<file path="src/rtl/phy_rx_deframer.sv">
// Receive-side deframer: splits the K/D symbol stream into TLP/DLLP payload bytes and ordered sets.
// Define PHY_RX_LEN_CHECK_EN to abort TLPs longer than MAX_TLP_LEN bytes.
module phy_rx_deframer #(
    parameter int MAX_TLP_LEN = 64,
    parameter int DLLP_LEN    = 6
) (
    input  logic       CLK,
    input  logic       RESET,
    input  logic [7:0] RX_DATA,
    input  logic       RX_K,
    output logic [7:0] DATA_OUT,
    output logic       DATA_VALID,
    output logic       PKT_TYPE,
    output logic       PKT_START,
    output logic       PKT_END,
    output logic       PKT_NULL,
    output logic       OS_VALID,
    output logic [1:0] OS_TYPE,
    output logic       ERROR_DLL
);

    localparam int CW = $clog2(MAX_TLP_LEN + 1);
    localparam logic [CW-1:0] MAX_CNT  = CW'(MAX_TLP_LEN);
    localparam logic [CW-1:0] DLLP_CNT = CW'(DLLP_LEN);

`ifdef PHY_RX_LEN_CHECK_EN
    localparam logic LEN_CHECK = 1'b1;
`else
    localparam logic LEN_CHECK = 1'b0;
`endif

    typedef enum logic [1:0] {S_IDLE, S_TLP, S_DLLP, S_OS} state_t;

    state_t          r_state;
    logic [CW-1:0]   r_cnt;
    logic [1:0]      r_os_cnt;
    logic [1:0]      r_os_sym;
    logic [7:0]      r_data_out;
    logic            r_data_valid;
    logic            r_pkt_type;
    logic            r_pkt_start;
    logic            r_pkt_end;
    logic            r_pkt_null;
    logic            r_os_valid;
    logic [1:0]      r_os_type;
    logic            r_error;

    logic            w_is_stp;
    logic            w_is_sdp;
    logic            w_is_end;
    logic            w_is_edb;
    logic            w_is_com;
    logic            w_is_start;
    logic [1:0]      w_os_code;
    logic            w_is_os;
    logic            w_len_abort;
    state_t          w_start_state;

    assign w_is_stp   = RX_K && (RX_DATA == 8'hFB);
    assign w_is_sdp   = RX_K && (RX_DATA == 8'h5C);
    assign w_is_end   = RX_K && (RX_DATA == 8'hFD);
    assign w_is_edb   = RX_K && (RX_DATA == 8'hFE);
    assign w_is_com   = RX_K && (RX_DATA == 8'hBC);
    assign w_is_start = w_is_stp || w_is_sdp || w_is_com;
    assign w_is_os    = (w_os_code != 2'b00);
    assign w_len_abort = LEN_CHECK && (r_state == S_TLP) && (r_cnt == MAX_CNT);

    always_comb begin
        w_os_code = 2'b00;
        if (RX_K) begin
            case (RX_DATA)
                8'h1C:   w_os_code = 2'b01;
                8'h7C:   w_os_code = 2'b10;
                8'h3C:   w_os_code = 2'b11;
                default: w_os_code = 2'b00;
            endcase
        end
    end

    always_comb begin
        w_start_state = S_IDLE;
        if (w_is_stp)      w_start_state = S_TLP;
        else if (w_is_sdp) w_start_state = S_DLLP;
        else if (w_is_com) w_start_state = S_OS;
    end

    always_ff @(posedge CLK or posedge RESET) begin
        if (RESET) begin
            r_state      <= S_IDLE;
            r_cnt        <= '0;
            r_os_cnt     <= 2'd0;
            r_os_sym     <= 2'b00;
            r_data_out   <= 8'h00;
            r_data_valid <= 1'b0;
            r_pkt_type   <= 1'b0;
            r_pkt_start  <= 1'b0;
            r_pkt_end    <= 1'b0;
            r_pkt_null   <= 1'b0;
            r_os_valid   <= 1'b0;
            r_os_type    <= 2'b00;
            r_error      <= 1'b0;
        end else begin
            r_data_valid <= 1'b0;
            r_pkt_start  <= 1'b0;
            r_pkt_end    <= 1'b0;
            r_pkt_null   <= 1'b0;
            r_os_valid   <= 1'b0;
            r_error      <= 1'b0;
            case (r_state)
                S_IDLE: begin
                    if (w_is_start) begin
                        r_state  <= w_start_state;
                        r_cnt    <= '0;
                        r_os_cnt <= 2'd0;
                    end else if (RX_K) begin
                        r_error <= 1'b1;
                    end
                end
                S_TLP, S_DLLP: begin
                    if (!RX_K) begin
                        if (w_len_abort) begin
                            r_error <= 1'b1;
                            r_state <= S_IDLE;
                        end else begin
                            r_data_out   <= RX_DATA;
                            r_data_valid <= 1'b1;
                            r_pkt_type   <= (r_state == S_DLLP);
                            r_pkt_start  <= (r_cnt == '0);
                            // Saturate so long TLPs keep flowing when the length check is off
                            if (r_cnt != MAX_CNT)
                                r_cnt <= r_cnt + 1'b1;
                        end
                    end else if (w_is_end) begin
                        r_state    <= S_IDLE;
                        r_pkt_type <= (r_state == S_DLLP);
                        if ((r_state == S_TLP) ? (r_cnt != '0) : (r_cnt == DLLP_CNT))
                            r_pkt_end <= 1'b1;
                        else
                            r_error <= 1'b1;
                    end else if (w_is_edb) begin
                        r_state <= S_IDLE;
                        if (r_state == S_TLP)
                            r_pkt_null <= 1'b1;
                        else
                            r_error <= 1'b1;
                    end else begin
                        // Aborted packet; a start symbol opens the next one immediately
                        r_error  <= 1'b1;
                        r_state  <= w_start_state;
                        r_cnt    <= '0;
                        r_os_cnt <= 2'd0;
                    end
                end
                S_OS: begin
                    if (w_is_com) begin
                        r_os_cnt <= 2'd0;
                    end else if (w_is_os && (r_os_cnt == 2'd0 || w_os_code == r_os_sym)) begin
                        r_os_sym <= w_os_code;
                        if (r_os_cnt == 2'd2) begin
                            r_os_valid <= 1'b1;
                            r_os_type  <= w_os_code;
                            r_state    <= S_IDLE;
                        end else begin
                            r_os_cnt <= r_os_cnt + 2'd1;
                        end
                    end else begin
                        r_error <= 1'b1;
                        r_state <= S_IDLE;
                    end
                end
                default: r_state <= S_IDLE;
            endcase
        end
    end

    assign DATA_OUT   = r_data_out;
    assign DATA_VALID = r_data_valid;
    assign PKT_TYPE   = r_pkt_type;
    assign PKT_START  = r_pkt_start;
    assign PKT_END    = r_pkt_end;
    assign PKT_NULL   = r_pkt_null;
    assign OS_VALID   = r_os_valid;
    assign OS_TYPE    = r_os_type;
    assign ERROR_DLL  = r_error;

endmodule
</file>
<file path="config.mk">
export PLATFORM = asap7
export DESIGN_NAME = phy_rx_deframer
export DESIGN_NICKNAME = d
export VERILOG_FILES = /design/src/rtl/phy_rx_deframer.sv
export SDC_FILE = /design/constraint.sdc
export NUM_CORES = 1
export LEC_CHECK = 0
export BUFFER_PORTS_ARGS = -buffer_cell BUFx4_ASAP7_75t_R
export CORE_MARGIN = 2.5
export CORE_UTILIZATION = 52
export CORNER = TC
export CTS_BUF_LIST = BUFx4_ASAP7_75t_R
export DETAILED_ROUTE_END_ITERATION = 8
export GPL_TIMING_DRIVEN = 0
export PLACE_DENSITY = 0.77
export SYNTH_ARGS = -nofsm -noshare
export SYNTH_HDL_FRONTEND = slang
export SYNTH_SLANG_ARGS = --single-unit
</file>
<file path="constraint.sdc">
# times in ps, capacitances in fF
create_clock -name CLK -period 340 [get_ports CLK]
set_input_delay 68 -clock CLK [delete_from_list [all_inputs] [get_ports CLK]]
set_output_delay 68 -clock CLK [all_outputs]
set_load 5 [all_outputs]
</file>
## Yosys cells after proc, flatten, opt, wreduce, memory -nomap -nowiden

Cells that the tools add are included.

| storage, ports and cells | value |
|---|---|
| bits in registers | 30 |
| input port bits | 11 |
| output and inout port bits | 17 |
| word-level logic and storage cells | 124 |

| cells by class | value |
|---|---|
| $add $sub $neg | 2 |
| eq/ne operators | 27 |
| muxes and demuxes | 57 |
| bitwise operators | 2 |
| reductions and logical operators | 23 |

Operator list:

| cell | number |
|---|---|
| $mux 2 | 18 |
| $mux 7 | 5 |
| $eq 8x8->1 const B | 4 |
| $mux 1 | 29 |
| $ne 3x3->1 const B | 6 |
| $pmux 2 s3 | 3 |
| $eq 8x7->1 const B | 2 |
| $pmux 7 s2 | 1 |
| $ne 2x2->1 const B | 5 |
| $eq 8x5->1 const B | 1 |
| $eq 8x6->1 const B | 1 |
| $reduce_and 4->1 | 2 |
| $add 7x1->7 const B | 1 |
| $eq 7x3->1 const B | 1 |
| $logic_not 7->1 | 1 |
| $ne 7x7->1 const B | 1 |
| $reduce_bool 7->1 | 1 |
| $eq 2x2->1 const B | 3 |
| $logic_and 1x1->1 | 6 |
| $reduce_and 6->1 | 1 |
| $reduce_and 5->1 | 1 |
| $logic_not 2->1 | 2 |
| $reduce_and 2->1 | 2 |
| $reduce_bool 2->1 | 2 |
| 9 further kinds | 12 |

## Logic depth before layout (Yosys ltp)

Gate-level depths: netlist of run 1.

| depth | value |
|---|---|
| depth after elaboration | 9 |
| mapped depth | 9 |
| depth with buffers taken out | 7 |

## Worst setup path before layout of run 1

OpenSTA, ideal clock, no wires.

| timing | value |
|---|---|
| kind | input to register |
| from | in RX_K |
| to | reg r_cnt[6] |
| setup time | 19.8 ps |
| arrival | 300.6 ps |
| required time | 320.2 ps |
| slack | 19.6 ps |
| stages | 8 |
| buffers on the path | 2 |
| cells stage by stage | BUFx6f > AND5x2 > AND4x2 > AOI211x1 > AO211x2 > BUFx4f > OAI21x1 > OA211x2 |

| between the ends | value |
|---|---|
| longest elaborated chain between the ends | 5 |
| elaborated cells between the ends (all ways) | 14 |
| classes of those cells | 4 x eq/ne; 2 x mux; 8 x reduce/logical |

RTL lines:

| element | RTL line | RTL |
|---|---|---|
| start, declared | 10 | `input logic RX_K,` |
| $logic_and 1x1->1 (on tied branches) | 59, 60 |  |
| $logic_or 1x1->1 (2 in series) | 64 | `assign w_is_start = w_is_stp \|\| w_is_sdp \|\| w_is_com;` |
| $ne 2x2->1 (no line) | -- |  |
| $reduce_and 5->1 (no line) | -- |  |
| end signal, assigned | 131 | `r_cnt <= r_cnt + 1'b1;` |
| end, declared | 35 | `logic [CW-1:0] r_cnt;` |

Parallel ways exist; a longest one is shown, timed or not.
A chain may end at the register's enable or synchronous reset.

## Worst setup path after layout of run 1

| timing | value |
|---|---|
| from | reg r_state[0] |
| to | reg r_cnt[1] |

| between the ends | value |
|---|---|
| longest elaborated chain between the ends | 4 |
| elaborated cells between the ends (all ways) | 11 |
| classes of those cells | 6 x eq/ne; 1 x mux; 4 x reduce/logical |

RTL lines:

| element | RTL line | RTL |
|---|---|---|
| start, declared | 34 | `state_t r_state;` |
| start signal, assigned | 112 | `r_state <= w_start_state;` |
| start signal, assigned | 149 | `r_state <= w_start_state;` |
| $eq 2x2->1 or $eq 2x1->1 (tied branches) | 109 | `case (r_state)` |
| $reduce_or 2->1 | 109 |  |
| $ne 3x3->1 (no line) or $reduce_bool 2->1 (tied branches) | -- |  |
| $reduce_and 5->1 (no line) | -- |  |

Parallel ways exist; a longest one is shown, timed or not.

==> results of run 1 <==
cell usage after synthesis, types with 2 or more instances:
cell type    number  area, µm²
OR3x1            15      1.312
OA211x2           3     0.3499
AOI21x1           2     0.2333
AO32x1            2     0.2333
AND4x1           11      1.123
OR4x1             5     0.5103
XOR2x2            3     0.4811
AND3x1            4     0.3499
NOR2x1            4     0.3499
AO21x1           14      1.225
DFFASRHQNx1      30      11.37
AND5x1            4     0.4666
AND2x2            8     0.6998
AND4x2            3     0.3499
OAI21x1           7     0.8165
OA21x2           18      1.837
INVx1            35      1.531
BUFx6f            2     0.2916
BUFx2             8     0.5832
NAND2x1          12      1.050
metrics by stage:
step	area (µm²)	setup TNS, ps	hold WS, ps
final	33.65	0	42.44
after global routing	33.65	0	41.04
after CTS	33.65	0	41.27
after detailed placement	33.01	-74.07	69.32
after global placement	33.01	-76.49	69.17
after floorplan	28.94	0	64.81
flip-flops by register name, indices dropped and copies added, names as in the netlist:
signal,flops
OS_VALID,1
r_state,2
r_cnt,7
r_os_sym,2
ERROR_DLL,1
DATA_OUT,8
OS_TYPE,2
DATA_VALID,1
r_os_cnt,2
PKT_END,1
PKT_TYPE,1
PKT_START,1
PKT_NULL,1
worst reg2reg max path: stages (launching register included):
cell and delay (ps):
DFFASRHQNx1 57, BUFx2 34, XOR2x2 44, NAND2x1 14, INVx1 17, AND4x1 33, AO211x2 32, BUFx4f 29
AO21x1 21, AO21x2 20
power groups by stage:
stage	Clock, mW	Sequential, mW	Combinational (mW)
after floorplan	0	0.124	0.161
after global placement	0	0.124	0.209
after detailed placement	0	0.125	0.208
after CTS	0.0650	0.123	0.209
after global routing	0.0683	0.124	0.217
final	0.0638	0.123	0.208
logic make-up after synthesis:
family	share of synthesized area [%]
other cells	0.1581
xor+xnor	2.318
flops	41.10
compound gates	21.29
buf+inv	9.431
simple gates	25.24
fa+ha+maj	0.4742
cell type report:
type                            instances  area [µm²]
Tie cell                               30       1.312
Buffer                                 12       1.079
Timing Repair Buffer                   25       2.552
Clock inverter                          2      0.1312
Clock buffer                            5      0.5103
Tap cell                               52       1.516
Inverter                               35       1.531
Sequential cell                        30       11.37
Fill cell                             286       17.15
Multi-Input combinational cell        129       13.65
worst max path at each step:
| stage | startpoint | end | slack (ps) | cells past startpoint |
|---|---|---|---|---|
| final | r_state[0] | r_cnt[1] | 23 | 9 |
| after detailed placement | RX_K | r_cnt[6] | -18 | 9 |
| after CTS | r_state[0] | r_cnt[1] | 22 | 9 |
| after floorplan | RX_K | r_cnt[6] | 20 | 8 |
| after global placement | RX_K | r_cnt[6] | -20 | 9 |
| after global routing | r_state[0] | r_cnt[1] | 13 | 9 |
metal layers:
metal | vias to the layer above | wire, µm
M1 | 809 | -
M2 | 1104 | 206
M3 | 125 | 240
M4 | 19 | 64
M5 | 0 | 20
M6 | 0 | 0
M7 | - | 0
==> reports/qor.txt, run 1 <==
internal power: 0.2367 mW
post-CTS setup buffer count: 0
CP Launch Type: register
power density over cell area: 11,720 nW/µm²
CP Buf/Inv Count: 3
Sw Pwr: 0.1576 mW
largest net degree at the start of global routing: 31
final WL: 532 µm
DRC: 0
outcome: complete, no violations
nets: 279
Worst VDD drop: 2638 µV
gr usage total: 4.385%
Starting Density: 54.48%
Syn-to-layout area delta: 21.60%
Final Power: 0.3944 mW
Seq/Total Area, Yosys: 41.10%
Pre-antenna DRT Iters: 3
Antenna diodes: 0
crit-path max FO: 10
Hold Fails Final Rpt: 0
critical path cell sequence: BUFx2, XOR2x2, NAND2x1, INVx1, AND4x1, AO211x2, BUFx4f, AO21x1, AO21x2
# setup viols final: 0
kind of critical path: register to register
cell row count: 26
Max-slew headroom: 20.75%
Critical Path Slowest Stage Cell: DFFASRHQNx1
RSZ-0062 raised after global routing: false
R2R Path Start: r_state[0]
CTS tree: done
dpl cells: 313
post-route ant nets: 0
M2 Use GR: 9.721%
Clock Tree Root: BUFx4
Final Non-Filler Cells: 320
Clock Latency Late Sink: 54 ps
combinational share of power: 52.7%
I/O pin cnt: 28
Final Max Tran Viols: 0
Global Route M4 Usage: 2.567%
post-route setup slack: 23.18 ps
Primary FF master, synth: DFFASRHQNx1
DR vias: 2,057
fmax: 3156 MHz
period utilisation layout: 93.18%
first-pass GRT wire length: 874 µm
crit-path leading delay family: buffers and inverters
hold endpoint: PKT_NULL
#FFs+latches synth: 30
cells after synthesis: 207
port buffer count: 25
commonest non-fill, non-tap cell in the layout: INVx1
vias in the first global route: 1,850
core area: 50.80 µm²
Reg power frac: 31.1%
worst hold stages: 2
Vias/cell: 6.428
GPL Wtd Cong: 0.5159
P_leak: 25.44 nW
max-cap check violation count: 0
Critical Path Max Stage Delay: 57 ps
worst min path class: input port to register
Die Area: 151.1 µm²
GR M3 Demand/Resource: 7.691%
share of layout cells above drive strength 1: 32.84%
cts hold-fix bufs: 0
Mapped Area: 27.67 µm²
Die Wd: 12.29 µm
commonest non-fill, non-tap cells in the layout: INVx1 (35), DFFASRHQNx1 (30), TIEHIx1 (30), BUFx4 (30), OA21x2 (18)
worst slew pin tran: 253.6 ps
1st-iter DRT viols: 67
Post-DP HPWL: 408.4 µm
Async SR Flop Fraction: 100.0%
clock skew: 2.738 ps
worst path required time: 377 ps
Critical Path AT: 354 ps
Synth cell types: 37
TritonCTS Buffers: 5
CTS resizes: 0
Final Core Density: 66.25%
Clk network pwr share: 16.2%
clock buffer depth: 2
die height: 12.29 µm
reg2reg setup slack: 23 ps
Routed WL per cell: 1.663 µm
reg2reg path depth: 9
clock-pin slew on the worst setup and hold paths: 20 ps
GR Overflow Total: 0
worst reg2reg path endpoint: r_cnt[1]
syn_area_per_cell: 0.1337 µm²
Setup WS pre-CTS: -18.46 ps
number of synthesis warnings: 1
crit path capture type: register
worst hold start: RX_DATA[1]
GR peak layer: M2
CTS sink cnt: 30
min Tclk post-route: 316.8 ps
Sw Share: 39.97%
htree depth: 2
Note: power is estimated with default switching activity, not from simulation.
==> run 2, diff against run 1 <==
CORE_ASPECT_RATIO = 0.8   (was unset)
==> reports/qor.txt, run 2 (same netlist as run 1, synthesis figures left out) <==
Die Area: 151.6 µm² (+0.32%)
gr usage total: 4.221% (-0.16 points)
commonest non-fill, non-tap cells in the layout: INVx1 (35), BUFx4 (31), DFFASRHQNx1 (30), TIEHIx1 (30), OA21x2 (18)
vias in the first global route: 1,772 (-4.2%)
Critical Path Max Stage Delay: 56 ps (about the same)
core area: 50.30 µm² (-0.98%)
clock skew: 2.763 ps (+0.02506 ps)
Die Wd: 13.16 µm (+7.0%)
worst slew pin tran: 248.6 ps (-5.017 ps)
Final Max Tran Viols: 0 (unchanged)
worst min path class: input port to register
CTS resizes: 0 (unchanged)
Worst VDD drop: 4210 µV (+60%)
Hold Fails Final Rpt: 0 (unchanged)
fmax: 3117 MHz (-1.2%)
WL M3: 227 µm (-5.4%)
outcome: complete, no violations
share of layout cells above drive strength 1: 33.09% (+0.25 points)
worst path required time: 377 ps (about the same)
commonest non-fill, non-tap cell in the layout: INVx1
Final Core Density: 66.72% (+0.48 points)
wl on M2: 226 µm (+9.7%)
CP Buf/Inv Count: 3 (unchanged)
die height: 11.53 µm (-6.3%)
GPL Wtd Cong: 0.5304 (+2.8%)
CTS sink cnt: 30 (unchanged)
I/O pin cnt: 28 (unchanged)
Max-slew headroom: 22.32% (+1.6 points)
DRC: 0 (unchanged)
clock-pin slew on the worst setup and hold paths: 20 ps (about the same)
crit path capture type: register
Pre-antenna DRT Iters: 2 (-1)
Critical Path Slowest Stage Cell: DFFASRHQNx1
crit-path max FO: 10 (unchanged)
RSZ-0062 raised after global routing: false
max reg flops: 8 (unchanged)
cts hold-fix bufs: 0 (unchanged)
crit-path leading delay family: buffers and inverters
final WL: 535 µm (+0.56%)
final instance area: 33.56 µm² (-0.26%)
DP Area: 32.83 µm² (-0.53%)
Critical Path AT: 358 ps (+4 ps)
Vias/cell: 6.562 (+2.1%)
Routed WL per cell: 1.698 µm (+2.2%)
nets: 279 (unchanged)
routed wl M4: 67 µm (+4.7%)
Syn-to-layout area delta: 21.29%
cell row count: 23 (-12%)
kind of critical path: register to register
post-CTS setup buffer count: 0 (unchanged)
post-route ant nets: 0 (unchanged)
Clock Tree Root: BUFx4
CP Launch Type: register
first-pass GRT wire length: 865 µm (-1.0%)
1st-iter DRT viols: 65 (-3.0%)
DR vias: 2,067 (+0.49%)
power density over cell area: 11,880 nW/µm² (+1.4%)
period utilisation layout: 94.35% (+1.2 points)
Post-DP HPWL: 421.1 µm (+3.1%)
largest net degree at the start of global routing: 31 (unchanged)
Antenna diodes: 0 (unchanged)
max-cap check violation count: 0 (unchanged)
P_leak: 25.54 nW (+0.37%)
# setup viols final: 0 (unchanged)
GR Overflow Total: 0 (unchanged)
min Tclk post-route: 320.8 ps (+3.957 ps)
CTS tree: done
port buffer count: 25 (unchanged)
Starting Density: 55.01% (+0.54 points)
clock buffer depth: 2 (unchanged)
critical path cell sequence: BUFx2, XOR2x2, NAND2x1, INVx1, AND4x1, AO211x2, BUFx4f, AO21x1, AO21x2
Clock Latency Late Sink: 54 ps (about the same)
highest routed metal layer: M5
htree depth: 2 (unchanged)
TritonCTS Buffers: 5 (unchanged)
==> run 2: changes by cell type in the layout (fill, tap and decap cells not counted) <==
cell   change
BUFx4      +1
INVx3      -1
INVx2      +1
==> run 2: cell type report <==
type	instances	area [µm²]
Tap cell	46	1.341
Sequential cell	30	11.37
Fill cell	302	16.74
Multi-Input combinational cell	129	13.65
Clock buffer	6	0.6124
Clock inverter	2	0.1166
Tie cell	30	1.312
Buffer	12	1.079
Timing Repair Buffer	25	2.552
Inverter	35	1.531
==> run 2: worst register-to-register path, delay by kind of cell (launching register included) <==
family                 cells  stage delay [ps]
AO/OA/AOI/OAI              3               73
XOR/XNOR                   1               45
buffers and inverters      3               81
flip-flops                 1               56
AND/OR/NAND/NOR            2               49
==> run 2: stage by stage <==
step,setup TNS (ps),worst slack (ps),cells,hold WS (ps),power (mW)
after floorplan,0,19.64,236,64.81,0.2845
after global placement,-64.60,-18.02,307,68.64,0.3326
after detailed placement,-77.12,-19.57,307,68.60,0.3341
after CTS,0,19.88,315,41.96,0.4023
after global routing,0,11.27,315,42.28,0.4140
final,0,19.22,315,43.53,0.3988
==> run 2: worst paths after layout <==
check | slack [ps] | depth (start not counted) | start | endpoint
worst max register to register | 19 | 9 | r_state[0] | r_cnt[1]
worst min register to register | 68 | 1 | r_os_sym[1] | r_os_sym[1]
min in group asynchronous | 82 | 2 | RESET | DATA_OUT[6]
worst min-delay path | 44 | 2 | RX_DATA[1] | PKT_NULL
worst max-delay path | 19 | 9 | r_state[0] | r_cnt[1]
max in group asynchronous | 216 | 2 | RESET | PKT_END
==> run 2: power by group <==
part | total, mW | internal [mW] | switching (mW) | leakage (nW)
Clock | 0.0687 | 0.0331 | 0.0355 | 0.819
Sequential | 0.122 | 0.114 | 0.00860 | 4.93
Combinational | 0.208 | 0.0945 | 0.113 | 19.8
Total | 0.399 | 0.241 | 0.157 | 25.5
==> run 2: metal layers <==
metal / GRT usage, % / vias to the layer above
M1: - / 810
M2: 9.982 / 1127
M3: 7.025 / 112
M4: 2.769 / 18
M5: 0.9547 / 0
M6: 0 / 0
M7: 0 / -
